$ cat src/rtl/flog_trace_buffer.sv
// flog_trace_buffer
//   A WIDTH-bit register with a clock enable. Each enabled cycle can also log
//   an event: a timestamped record {level, ts, O before update, I} is pushed
//   into a first-word-fall-through FIFO. The FIFO drains over a valid/ready
//   port. When the FIFO is full, new records are dropped and counted; the
//   datapath never stalls.
//
// Ports
//   CLK         clock, rising edge
//   ASYNCRESET  asynchronous reset, active high
//   I / O       register data in / registered data out
//   CE          clock enable for the register and for logging
//   EVT_VALID   log request this cycle
//   EVT_LEVEL   event level (0 DEBUG .. 3 ERROR)
//   LOG_LEVEL   threshold; an event passes when EVT_LEVEL >= LOG_LEVEL
//   RD_VALID    FIFO head valid
//   RD_READY    consumer accepts the head
//   RD_DATA     head record {level, ts, o_prev, i}, MSB first
//   COUNT       FIFO occupancy
//   DROP_COUNT  saturating count of records dropped while full
//   OVERFLOW    sticky flag, set on the first drop
//   DROP_CLR    synchronous clear of DROP_COUNT and OVERFLOW
module flog_trace_buffer #(
    parameter int WIDTH  = 8,
    parameter int DEPTH  = 16,
    parameter int TS_W   = 16,
    parameter int DROP_W = 16
) (
    input  logic                        CLK,
    input  logic                        ASYNCRESET,
    input  logic [WIDTH-1:0]            I,
    input  logic                        CE,
    output logic [WIDTH-1:0]            O,
    input  logic                        EVT_VALID,
    input  logic [1:0]                  EVT_LEVEL,
    input  logic [1:0]                  LOG_LEVEL,
    output logic                        RD_VALID,
    input  logic                        RD_READY,
    output logic [2+TS_W+2*WIDTH-1:0]   RD_DATA,
    output logic [$clog2(DEPTH):0]      COUNT,
    output logic [DROP_W-1:0]           DROP_COUNT,
    output logic                        OVERFLOW,
    input  logic                        DROP_CLR
);

    localparam int AW    = $clog2(DEPTH);
    localparam int CW    = AW + 1;
    localparam int REC_W = 2 + TS_W + 2 * WIDTH;
    localparam logic [CW-1:0] FULL_CNT = CW'(DEPTH);

    logic [REC_W-1:0] mem [DEPTH];
    logic [AW-1:0]    wr_ptr;
    logic [AW-1:0]    rd_ptr;
    logic [CW-1:0]    count;
    logic [TS_W-1:0]  ts;

    logic full;
    logic pop;
    logic push_req;
    logic push;
    logic drop;

    assign full     = (count == FULL_CNT);
    assign pop      = (count != '0) & RD_READY;
    assign push_req = CE & EVT_VALID & (EVT_LEVEL >= LOG_LEVEL);
    // A pop in the same cycle frees the head slot, so a full FIFO still accepts.
    assign push     = push_req & (~full | pop);
    assign drop     = push_req & full & ~pop;

    assign RD_VALID = (count != '0);
    assign RD_DATA  = mem[rd_ptr];
    assign COUNT    = count;

    always_ff @(posedge CLK or posedge ASYNCRESET) begin
        if (ASYNCRESET) begin
            O  <= '0;
            ts <= '0;
        end else begin
            ts <= ts + TS_W'(1);
            if (CE) begin
                O <= I;
            end
        end
    end

    // Storage needs no reset: RD_DATA is only meaningful while RD_VALID is high.
    always_ff @(posedge CLK) begin
        if (push) begin
            mem[wr_ptr] <= {EVT_LEVEL, ts, O, I};
        end
    end

    always_ff @(posedge CLK or posedge ASYNCRESET) begin
        if (ASYNCRESET) begin
            wr_ptr <= '0;
            rd_ptr <= '0;
            count  <= '0;
        end else begin
            if (push) begin
                wr_ptr <= wr_ptr + AW'(1);
            end
            if (pop) begin
                rd_ptr <= rd_ptr + AW'(1);
            end
            case ({push, pop})
                2'b10:   count <= count + CW'(1);
                2'b01:   count <= count - CW'(1);
                default: count <= count;
            endcase
        end
    end

    // A clear coinciding with a drop leaves exactly that one drop recorded.
    always_ff @(posedge CLK or posedge ASYNCRESET) begin
        if (ASYNCRESET) begin
            DROP_COUNT <= '0;
            OVERFLOW   <= 1'b0;
        end else if (DROP_CLR) begin
            DROP_COUNT <= drop ? DROP_W'(1) : '0;
            OVERFLOW   <= drop;
        end else if (drop) begin
            if (DROP_COUNT != '1) begin
                DROP_COUNT <= DROP_COUNT + DROP_W'(1);
            end
            OVERFLOW <= 1'b1;
        end
    end

endmodule

$ cat config.mk
export PLATFORM = ihp-sg13g2
export DESIGN_NAME = flog_trace_buffer
export DESIGN_NICKNAME = d
export VERILOG_FILES = /design/src/rtl/flog_trace_buffer.sv
export SDC_FILE = /design/constraint.sdc
export NUM_CORES = 1
export LEC_CHECK = 0
export BUFFER_PORTS_ARGS = -buffer_cell sg13g2_buf_2
export CORE_MARGIN = 22
export CORE_UTILIZATION = 55
export DETAILED_ROUTE_END_ITERATION = 12
export PLACE_DENSITY = 0.81
export SETUP_SLACK_MARGIN = 0.1
export SYNTH_ARGS = -nofsm -noshare
export SYNTH_HDL_FRONTEND = slang
export SYNTH_SLANG_ARGS = --single-unit
$ cat constraint.sdc
create_clock -name CLK -period 1.5 [get_ports CLK]
set_clock_uncertainty 0.15 [all_clocks]
set_input_delay 0.075 -clock CLK [delete_from_list [all_inputs] [get_ports CLK]]
set_output_delay 0.075 -clock CLK [all_outputs]
set_load 0.005 [all_outputs]
==> flow_summary.toml, run 1 <==
[clocking]
clk_latency_ps = 340
cts-root-buf = "buf_16"
cts_buffers = 92
clock-sinks = 598
path_clk_slew_ps = 20
cts_tree = "done"
cts-htree-levels = 4
cts_buffer_depth = 3

[global_routing]
antenna_found_initial = 0
grt_usage_pct = 10.51
grt_pass1_vias = 18211
grt-ovfl-total = 0
grt_pass1_wl_mm = 146.9
grt_max_degree = 17

[place]
postPlaceCellArea_sq_um = 57020
numPortBuffers = 82
dp.final_hpwl_mm = 66.25
dp.cells = 2436
post-place-ws_ps = -201.2
place_congestion = 0.5144

[floorplanning]
die_y_microns = 348.3
tapCellCount = 0
core_sq_um = 91880
ios = 83
start_util_pct = 55.41
die_width_microns = 348.3
dieArea_sq_um = 121300
rows = 80

[synthesis]
yosys.cell_types.count = 38
synth_top_area_cell = "dfrbpq_1"
synthCells = 1720
ys_ff_latch = 598
synth_area_leaders = "dfrbpq_1 (58%), mux2_1 (20%), mux4_1 (13%), buf_8 (2.1%), buf_1 (1.5%)"
synth_area_sq_um = 50910
yosysWarnings = 1
synth_seq_area_share_pct = 57.54
avgSynthCellArea_sq_um = 29.60
synth_top_area_share_pct = 57.54

[cells_and_area]
area_growth_pct = 28.27
fin_util_pct = 71.08
nets = 2646
drive_above_1_share_pct = 17.97
fin_cells = 2632
num-fill-cells = 3202
final_area_sq_um = 65310
antenna_cells = 0

[detailed_routing]
vias = 17459
ant_nets = 0
wl_per_cell_microns = 40.57
viasPerCell = 6.633
post-route-drc-count = 0
wl_mm = 106.8
first_iter_violations = 1220
drtPass1Iterations = 4

[sta]
layout_setup_ws_ps = -268.1
finalMaxSlewViolations = 0
relSlewSlack_pct = 84.50
clock.fmax_ghz = 0.5656
hold_viol_final = 0
drv_fanout = 1
grt_setup_unrepaired = "yes"
fin_crit_ps = 1768
finalCritPeriodShare_pct = 117.9
whs_ps = 111.9
tightest_slew_ps = 388.6
setup_viol = 441
fin_tns_setup_ps = -24480

[power_and_ir_drop]
ir_drop_v = 0.01413
power_mw = 59.07
powerDensity_nw_per_um2 = 904.5
leakage_nw = 2358

[worst_setup_path]
crit_path_end_kind = "output pin"
cpMaxStageDelayCell = "mux4_1"
worst-setup-path-type = "reg2out"
start_kind = "flop"
critPathMaxFanout = 8
crit_path_frequent_cell = "mux4_1"
path_buf_inv = 3
worstPathCellList = "buf_16 > buf_1 > mux4_1 > mux4_1 > buf_2"
crit_family = "multiplexers"
worstPathArrival_ps = 1540
cpPeakStageDelay_ps = 310
required_ps = 1270

[run_status]
status = "complete, but fails checks"
violations = "max-fanout violations, negative setup slack"

[hold_path]
hold_path_class = "in2reg"

[job]
max-cap-violations = 0
==> repair_timing <==
action,in CTS,in global routing
pin swaps,27,26
endpoints found under the hold margin,136,0
hold buffers,14,0
setup buffers,42,42
setup endpoints to repair,554,590
resized for setup,178,90
==> synth_stat cells (all sizes together) <==
library cell	number
or3	8
or4	2
mux4	170
nor2	15
and4	7
inv	10
nor2b	5
and3	4
a22oi	1
nand3b	2
nand4	13
nor4	15
tiehi	1
xor2	6
xnor2	27
o21ai	9
and2	5
dfrbpq	598
a21oi	11
buf	206
a21o	1
nand2b	8
nor3	12
nand2	19
mux2	556
nand3	9
==> power by group <==
group	switching, mW	internal, mW	total [mW]
clock network	4.89	9.39	14.3
registers	1.95	27.8	29.8
logic	5.13	9.88	15.0
==> cell families after synthesis <==
logic type	Yosys count	share of synthesized area (%)
XOR/XNOR	33	0.9408
AND/OR/NAND/NOR	124	2.683
multiplexers	726	32.54
flip-flops	598	57.54
buffers and inverters	216	5.873
AO/OA/AOI/OAI	22	0.4133
other	1	0.01425
==> sequential cells by signal (all words and copies together) (netlist names) <==
register,cells
COUNT,5
DROP_COUNT,16
O,8
OVERFLOW,1
mem,544
rd_ptr,4
ts,16
wr_ptr,4
==> cell type report <==
type | instances | area [sq um] | area share, %
sequential | 598 | 29320 | 44.89
multi-input combinational | 905 | 18760 | 28.72
timing repair buffer | 477 | 8825 | 13.51
clock buffer | 97 | 4400 | 6.737
tie | 544 | 3948 | 6.045
inverter | 10 | 54.43 | 0.08335
clock inverter | 1 | 7.258 | 0.01111
==> routing by layer <==
| metal | wire (microns) | global-route usage (%) | part of all wire [%] |
|---|---|---|---|
| Metal3 | 42860 | 16.01 | 40 |
| Metal5 | 3 | 0 | 0.0028 |
| Metal4 | 4121 | 0.07678 | 3.9 |
| Metal2 | 59790 | 27.06 | 56 |
==> tightest hold or removal path: cells and delay by family <==
kind,cells,cell delay (ps)
buf+inv,2,200
simple gates,2,110
mux,1,100
compound gates,1,30
==> final timing paths <==
path | slack, ps | from | cells after the start | end
max | -270 | rd_ptr[0]$_DFFE_PP0P_ | 5 | RD_DATA[19]
min | 110 | RD_READY | 6 | COUNT[4]$_DFFE_PP0P_
max reg2reg | -160 | COUNT[4]$_DFFE_PP0P_ | 9 | mem[1][4]$_DFFE_PP_
min reg2reg | 150 | OVERFLOW$_DFFE_PP0P_ | 2 | OVERFLOW$_DFFE_PP0P_
max in group asynchronous | 330 | ASYNCRESET | 5 | DROP_COUNT[14]$_DFFE_PP0P_
min in group asynchronous | 410 | ASYNCRESET | 3 | ts[1]$_DFF_PP0_
==> layout by cell type (no fill, tap or decap), types with 2 or more instances in the layout <==
cell / instances
and3_1: 3
a21oi_2: 6
nor2_2: 4
buf_4: 13
nor3_1: 5
buf_8: 101
nand2_1: 15
xor2_1: 6
and2_1: 4
buf_16: 183
nand4_1: 13
nor2b_2: 2
and4_1: 7
mux4_1: 170
nor2_1: 11
inv_1: 10
dfrbpq_1: 587
xnor2_1: 27
buf_1: 144
buf_2: 119
dlygate4sd3_1: 14
a21oi_1: 5
or3_1: 3
nor3_2: 7
mux2_1: 556
nand2b_1: 8
or4_1: 2
or3_2: 5
nand3b_1: 2
nand3_1: 9
o21ai_1: 9
tiehi: 544
nor4_2: 15
nor2b_1: 3
nand2_2: 4
dfrbpq_2: 11
Power figures use the tool's default switching activity.
==> run 2, diff against run 1 <==
Settings changed: CORE_UTILIZATION 55 to 65, PLACE_DENSITY 0.81 to 0.9.
Clock period 1.5 ns to 2.2 ns, I/O delays scaled along.
==> run 2 against run 1 <==
The run ends with max-fanout violations unresolved. Sequential power shrank 32%. Worst setup slack gained 440 ps. Via count fell by 6.7%. Highest routed layer unchanged. Combinational power is 42% lower. Sequential cell count unchanged. First-iteration DRC count is 15% lower. Hold slack lost 37 ps. Sequential share of layout area is 4.3 points higher.
==> flow_summary.toml, run 2 (synthesized netlist as in run 1, its figures left out) <==
[run_status]
status = "complete, but fails checks"
violations = "max-fanout violations"

[cells_and_area]
final_cell_mix = "dfrbpq_1 (597), mux2_1 (556), tiehi (544)"
seq_area_sq_um = 29300
layout_commonest_cell = "dfrbpq_1"
multi_input_area_sq_um = 18620
top_regs = "mem: 544 flops, DROP_COUNT: 16 flops, ts: 16 flops"
antenna_cells = 0
final_area_sq_um = 59550
num-fill-cells = 2439
regMostFlops = "mem"
area_growth_pct = 16.96
largest_reg_flops = 544
drive_above_1_share_pct = 11.86
nets = 2518

[sta]
clock.fmax_ghz = 0.4925
fin_tns_setup_ps = 0
finalMaxSlewViolations = 0
setup_viol = 0
relSlewSlack_pct = 80.99
drv_fanout = 1
grt_setup_unrepaired = "no"
tightest_slew_ps = 476.6
fin_crit_ps = 2030
finalCritPeriodShare_pct = 92.29
hold_viol_final = 0
layout_setup_ws_ps = 169.6

[worst_setup_path]
worstPathArrival_ps = 2080
cpMaxStageDelayCell = "buf_1"
worst-setup-path-type = "in2reg"
crit_path_end_kind = "flop"
start_kind = "input pin"
crit_path_frequent_cell = "buf_1"
path_buf_inv = 4
worstPathCellList = "dlygate4sd3_1 > buf_2 > nand2b_1 > a21oi_2 > or3_1 > buf_1 > nor3_2 > buf_1 > mux2_1"
r2r-start = "COUNT[0]$_DFFE_PP0P_"
critPathMaxFanout = 7
required_ps = 2250
crit_family = "buffers and inverters"
cpPeakStageDelay_ps = 360
crit_start = "EVT_LEVEL[1]"

[detailed_routing]
drtPass1Iterations = 5
first_iter_violations = 1040
route.top_layer_used = "Metal5"
route.metal4.wl_mm = 2.597
vias = 16288
ant_nets = 0
wl_metal2_mm = 53.09
wl_mm = 93.66
post-route-drc-count = 0
wl_metal3_mm = 37.95
wl_per_cell_microns = 37.40
viasPerCell = 6.505

[clocking]
cts_buffer_depth = 3
path_clk_slew_ps = 20
cts-htree-levels = 4
clk_latency_ps = 330
cts-root-buf = "buf_16"
clock-sinks = 598
cts_tree = "done"
cts_buffers = 92

[place]
numPortBuffers = 82
place_congestion = 0.4754
postPlaceCellArea_sq_um = 54880
dp.final_hpwl_mm = 64.37
post-place-ws_ps = 230.7

[global_routing]
grt_pass1_wl_mm = 140.4
grt_pass1_vias = 17490
antenna_found_initial = 0
grt-ovfl-total = 0
grt_max_degree = 17
grt_usage_pct = 11.66

[floorplanning]
start_util_pct = 66.05
rows = 73
die_width_microns = 323.9
ios = 83
dieArea_sq_um = 104900
die_y_microns = 323.9
core_sq_um = 77090
tapCellCount = 0

[power_and_ir_drop]
leakage_nw = 1621
ir_drop_v = 0.01316
powerDensity_nw_per_um2 = 648.9

[hold_path]
hold_start = "LOG_LEVEL[1]"
hold_path_class = "in2reg"

[job]
max-cap-violations = 0
## run 2: cell types whose count changed in the layout (fill, tap and decap cells not counted), sizes merged
cell         previous run  this run
dlygate4sd3            14        16
buf                   560       430
## run 2: report_power, final
group / internal [mW] / switching (mW) / total (mW)
logic: 5.69 / 3.04 / 8.73
clock network: 6.40 / 3.24 / 9.64
registers: 19.0 / 1.32 / 20.3
## run 2: repair_timing
item                                    in CTS  in global routing
resized for setup                            1                  0
setup buffers                                0                  0
hold buffers                                16                  0
endpoints found under the hold margin       88                  0
endpoints found under the setup margin       6                  0
## run 2: path summary, 6_finish.rpt
kind | to | cells after the start | slack (ps)
setup reg to reg | mem[5][6]$_DFFE_PP_ | 7 | 190
min in group asynchronous | O[2]$_DFFE_PP0P_ | 3 | 390
setup / recovery | mem[5][6]$_DFFE_PP_ | 9 | 170
hold / removal | COUNT[2]$_DFFE_PP0P_ | 6 | 80
hold reg to reg | OVERFLOW$_DFFE_PP0P_ | 2 | 150
max in group asynchronous | ts[9]$_DFF_PP0_ | 5 | 870
## run 2: layout make-up
cell class | count | share of cell area [%]
tie cells | 544 | 6.630
flip-flops and latches | 598 | 49.20
clock buffers | 97 | 7.389
repair buffers | 349 | 5.411
multi-input cells | 905 | 31.27
clock inverters | 1 | 0.01219
inverters | 10 | 0.09140
## run 2: per-layer routing
metal	vias to the layer above	global-route usage (%)
Metal5	-	0
Metal4	6	0.3209
Metal3	368	17.03
Metal2	7891	30.75
Metal1	8023	-
## run 2: tightest hold or removal path: stages
cell and delay [ps]:
buf_2 60, nor2b_2 30, a21oi_2 70, nor3_1 70
a22oi_1 90, xnor2_1 70
## run 2: per-stage QoR
stage                     cells  utilization (%)  hold WS [ps]  total power, mW
after floorplan            2263                -         120.6            26.70
after global placement     2390            71.19         116.3            28.52
after detailed placement   2390            71.19         126.3            28.83
after CTS                  2504            77.25         34.32            38.60
after global routing       2504            77.25         72.60            39.65
final                      2504            77.25         75.28            38.64
==> run 3, diff against run 2 <==
Settings changed: CORE_MARGIN 22 to not set, PLACE_DENSITY 0.9 to 0.95.
==> run 3 against run 2 <==
The run still ends with max-fanout violations unresolved. Sequential power is essentially flat. Worst setup slack worse by 76 ps. Count of clock-buffer cells in the layout unchanged. Cell count about the same. Via count is 17% higher. Core utilization rose by 0.16 points. First-iteration DRC count increased by 75%. Highest routed layer unchanged.
==> flow_summary.toml, run 3 (synthesized netlist as in run 1, its figures left out) <==
[run_status]
status = "complete, but fails checks"
violations = "max-fanout violations"

[cells_and_area]
antenna_cells = 0
largest_reg_flops = 544
drive_above_1_share_pct = 11.75
layout_commonest_cell = "dfrbpq_1"
top_regs = "mem: 544 flops, DROP_COUNT: 16 flops, ts: 16 flops"
area_growth_pct = 17.20
final_cell_mix = "dfrbpq_1 (596), mux2_1 (556), tiehi (544)"
regMostFlops = "mem"
nets = 2516

[floorplanning]
start_util_pct = 66.05
rows = 73
die_y_microns = 314.9
tapCellCount = 0
dieArea_sq_um = 99150
die_width_microns = 314.9
ios = 83
core_sq_um = 77090

[clocking]
cts_tree = "done"
cts_buffer_depth = 3
cts-htree-levels = 4
clock-sinks = 598
cts_buffers = 92
clk_latency_ps = 330
path_clk_slew_ps = 30
cts-root-buf = "buf_16"

[detailed_routing]
vias = 18994
wl_per_cell_microns = 47.49
first_iter_violations = 1824
wl_mm = 118.8
viasPerCell = 7.592
post-route-drc-count = 0
ant_nets = 0
drtPass1Iterations = 5

[sta]
relSlewSlack_pct = 78.72
setup_viol = 0
finalCritPeriodShare_pct = 95.77
fin_tns_setup_ps = 0
hold_viol_final = 0
grt_setup_unrepaired = "no"
drv_fanout = 1
finalMaxSlewViolations = 0
clock.fmax_ghz = 0.4746
tightest_slew_ps = 533.5
fin_crit_ps = 2107
whs_ps = 90.91

[place]
numPortBuffers = 82
dp.final_hpwl_mm = 67.77
place_congestion = 0.4851

[global_routing]
use_metal4_pct = 2.180
grt-ovfl-total = 0
gr-max-usage-layer = "Metal2"
metal2_usage_pct = 41.18
grt_pass1_vias = 19053
use_metal3_pct = 20.69
grt_max_degree = 17
grt_usage_pct = 15.45
antenna_found_initial = 0
grt_pass1_wl_mm = 170.7

[worst_setup_path]
required_ps = 2250
crit_path_end_kind = "flop"
crit_start = "EVT_LEVEL[1]"
worst-setup-path-type = "in2reg"
worstPathArrival_ps = 2160
critPathMaxFanout = 8
start_kind = "input pin"
r2r-start = "COUNT[1]$_DFFE_PP0P_"

[job]
max-cap-violations = 0

[power_and_ir_drop]
powerDensity_nw_per_um2 = 666.3
leakage_nw = 1649
power_mw = 39.76
ir_drop_v = 0.006141

[hold_path]
hold_start = "LOG_LEVEL[1]"
hold_path_class = "in2reg"
[run 3: cell count changes in the layout (fill, tap and decap cells not counted)]
cell / delta
or3_2: +1
dfrbpq_2: +1
dfrbpq_1: -1
buf_8: +11
buf_2: -14
or3_1: -1
dlygate4sd3_1: -1
buf_4: -2
buf_1: +4
[run 3: path summary, 6_finish.rpt]
check	endpoint	slack (ps)	depth (start not counted)
worst max register to register	mem[2][25]$_DFFE_PP_	180	7
min in group asynchronous	DROP_COUNT[1]$_DFFE_PP0P_	340	3
worst min-delay path	COUNT[0]$_DFFE_PP0P_	90	6
worst max-delay path	mem[2][25]$_DFFE_PP_	90	9
max in group asynchronous	O[1]$_DFFE_PP0P_	800	5
worst min register to register	mem[9][24]$_DFFE_PP_	170	1
[run 3: timing repair]
action / 4_1_cts / 5_1_grt
endpoints found under the setup margin: 66 / 203
hold endpoints to repair: 83 / 0
resized for setup: 4 / 8
hold buffers: 15 / 0
pin swaps: 1 / 2
cloned: 0 / 0
setup buffers: 0 / 1
[run 3: metal layers]
layer	wire [microns]	vias up	share of wire, %
Metal3	45530	1260	38
Metal1	-	8032	-
Metal5	91	-	0.077
Metal2	62600	9681	53
Metal4	10610	21	8.9
[run 3: layout make-up]
type,count,area (sq um)
fillers,2272,17420
inverters,10,54.43
tie cells,544,3948
repair buffers,347,3339
flip-flops and latches,598,29300
multi-input cells,905,18620
clock inverters,1,7.258
clock buffers,97,4400
[run 3: where the power goes]
part           switching [mW]  internal, mW
registers                1.60          19.0
clock network            3.49          6.41
logic                    3.50          5.79
total                    8.60          31.2
[run 3: worst max-delay path, stage by stage]
cell and delay (ps):
dlygate4sd3_1 370, buf_2 120, nand2b_1 100, a21oi_2 110, or3_2 290, buf_1 170, nor4_2 190, buf_1 400
mux2_1 280
[run 3: per-stage QoR]
step / util [%] / std cells / area, sq um / worst slack, ps
finish: 77.41 / 2502 / 59670 / 93.16
global route: 77.41 / 2502 / 59670 / 85.85
CTS: 77.37 / 2501 / 59640 / 106.3
detailed placement: 71.32 / 2388 / 54980 / 108.7
global placement: 71.32 / 2388 / 54980 / 204.4
floorplan: - / 2263 / 54850 / 712.4
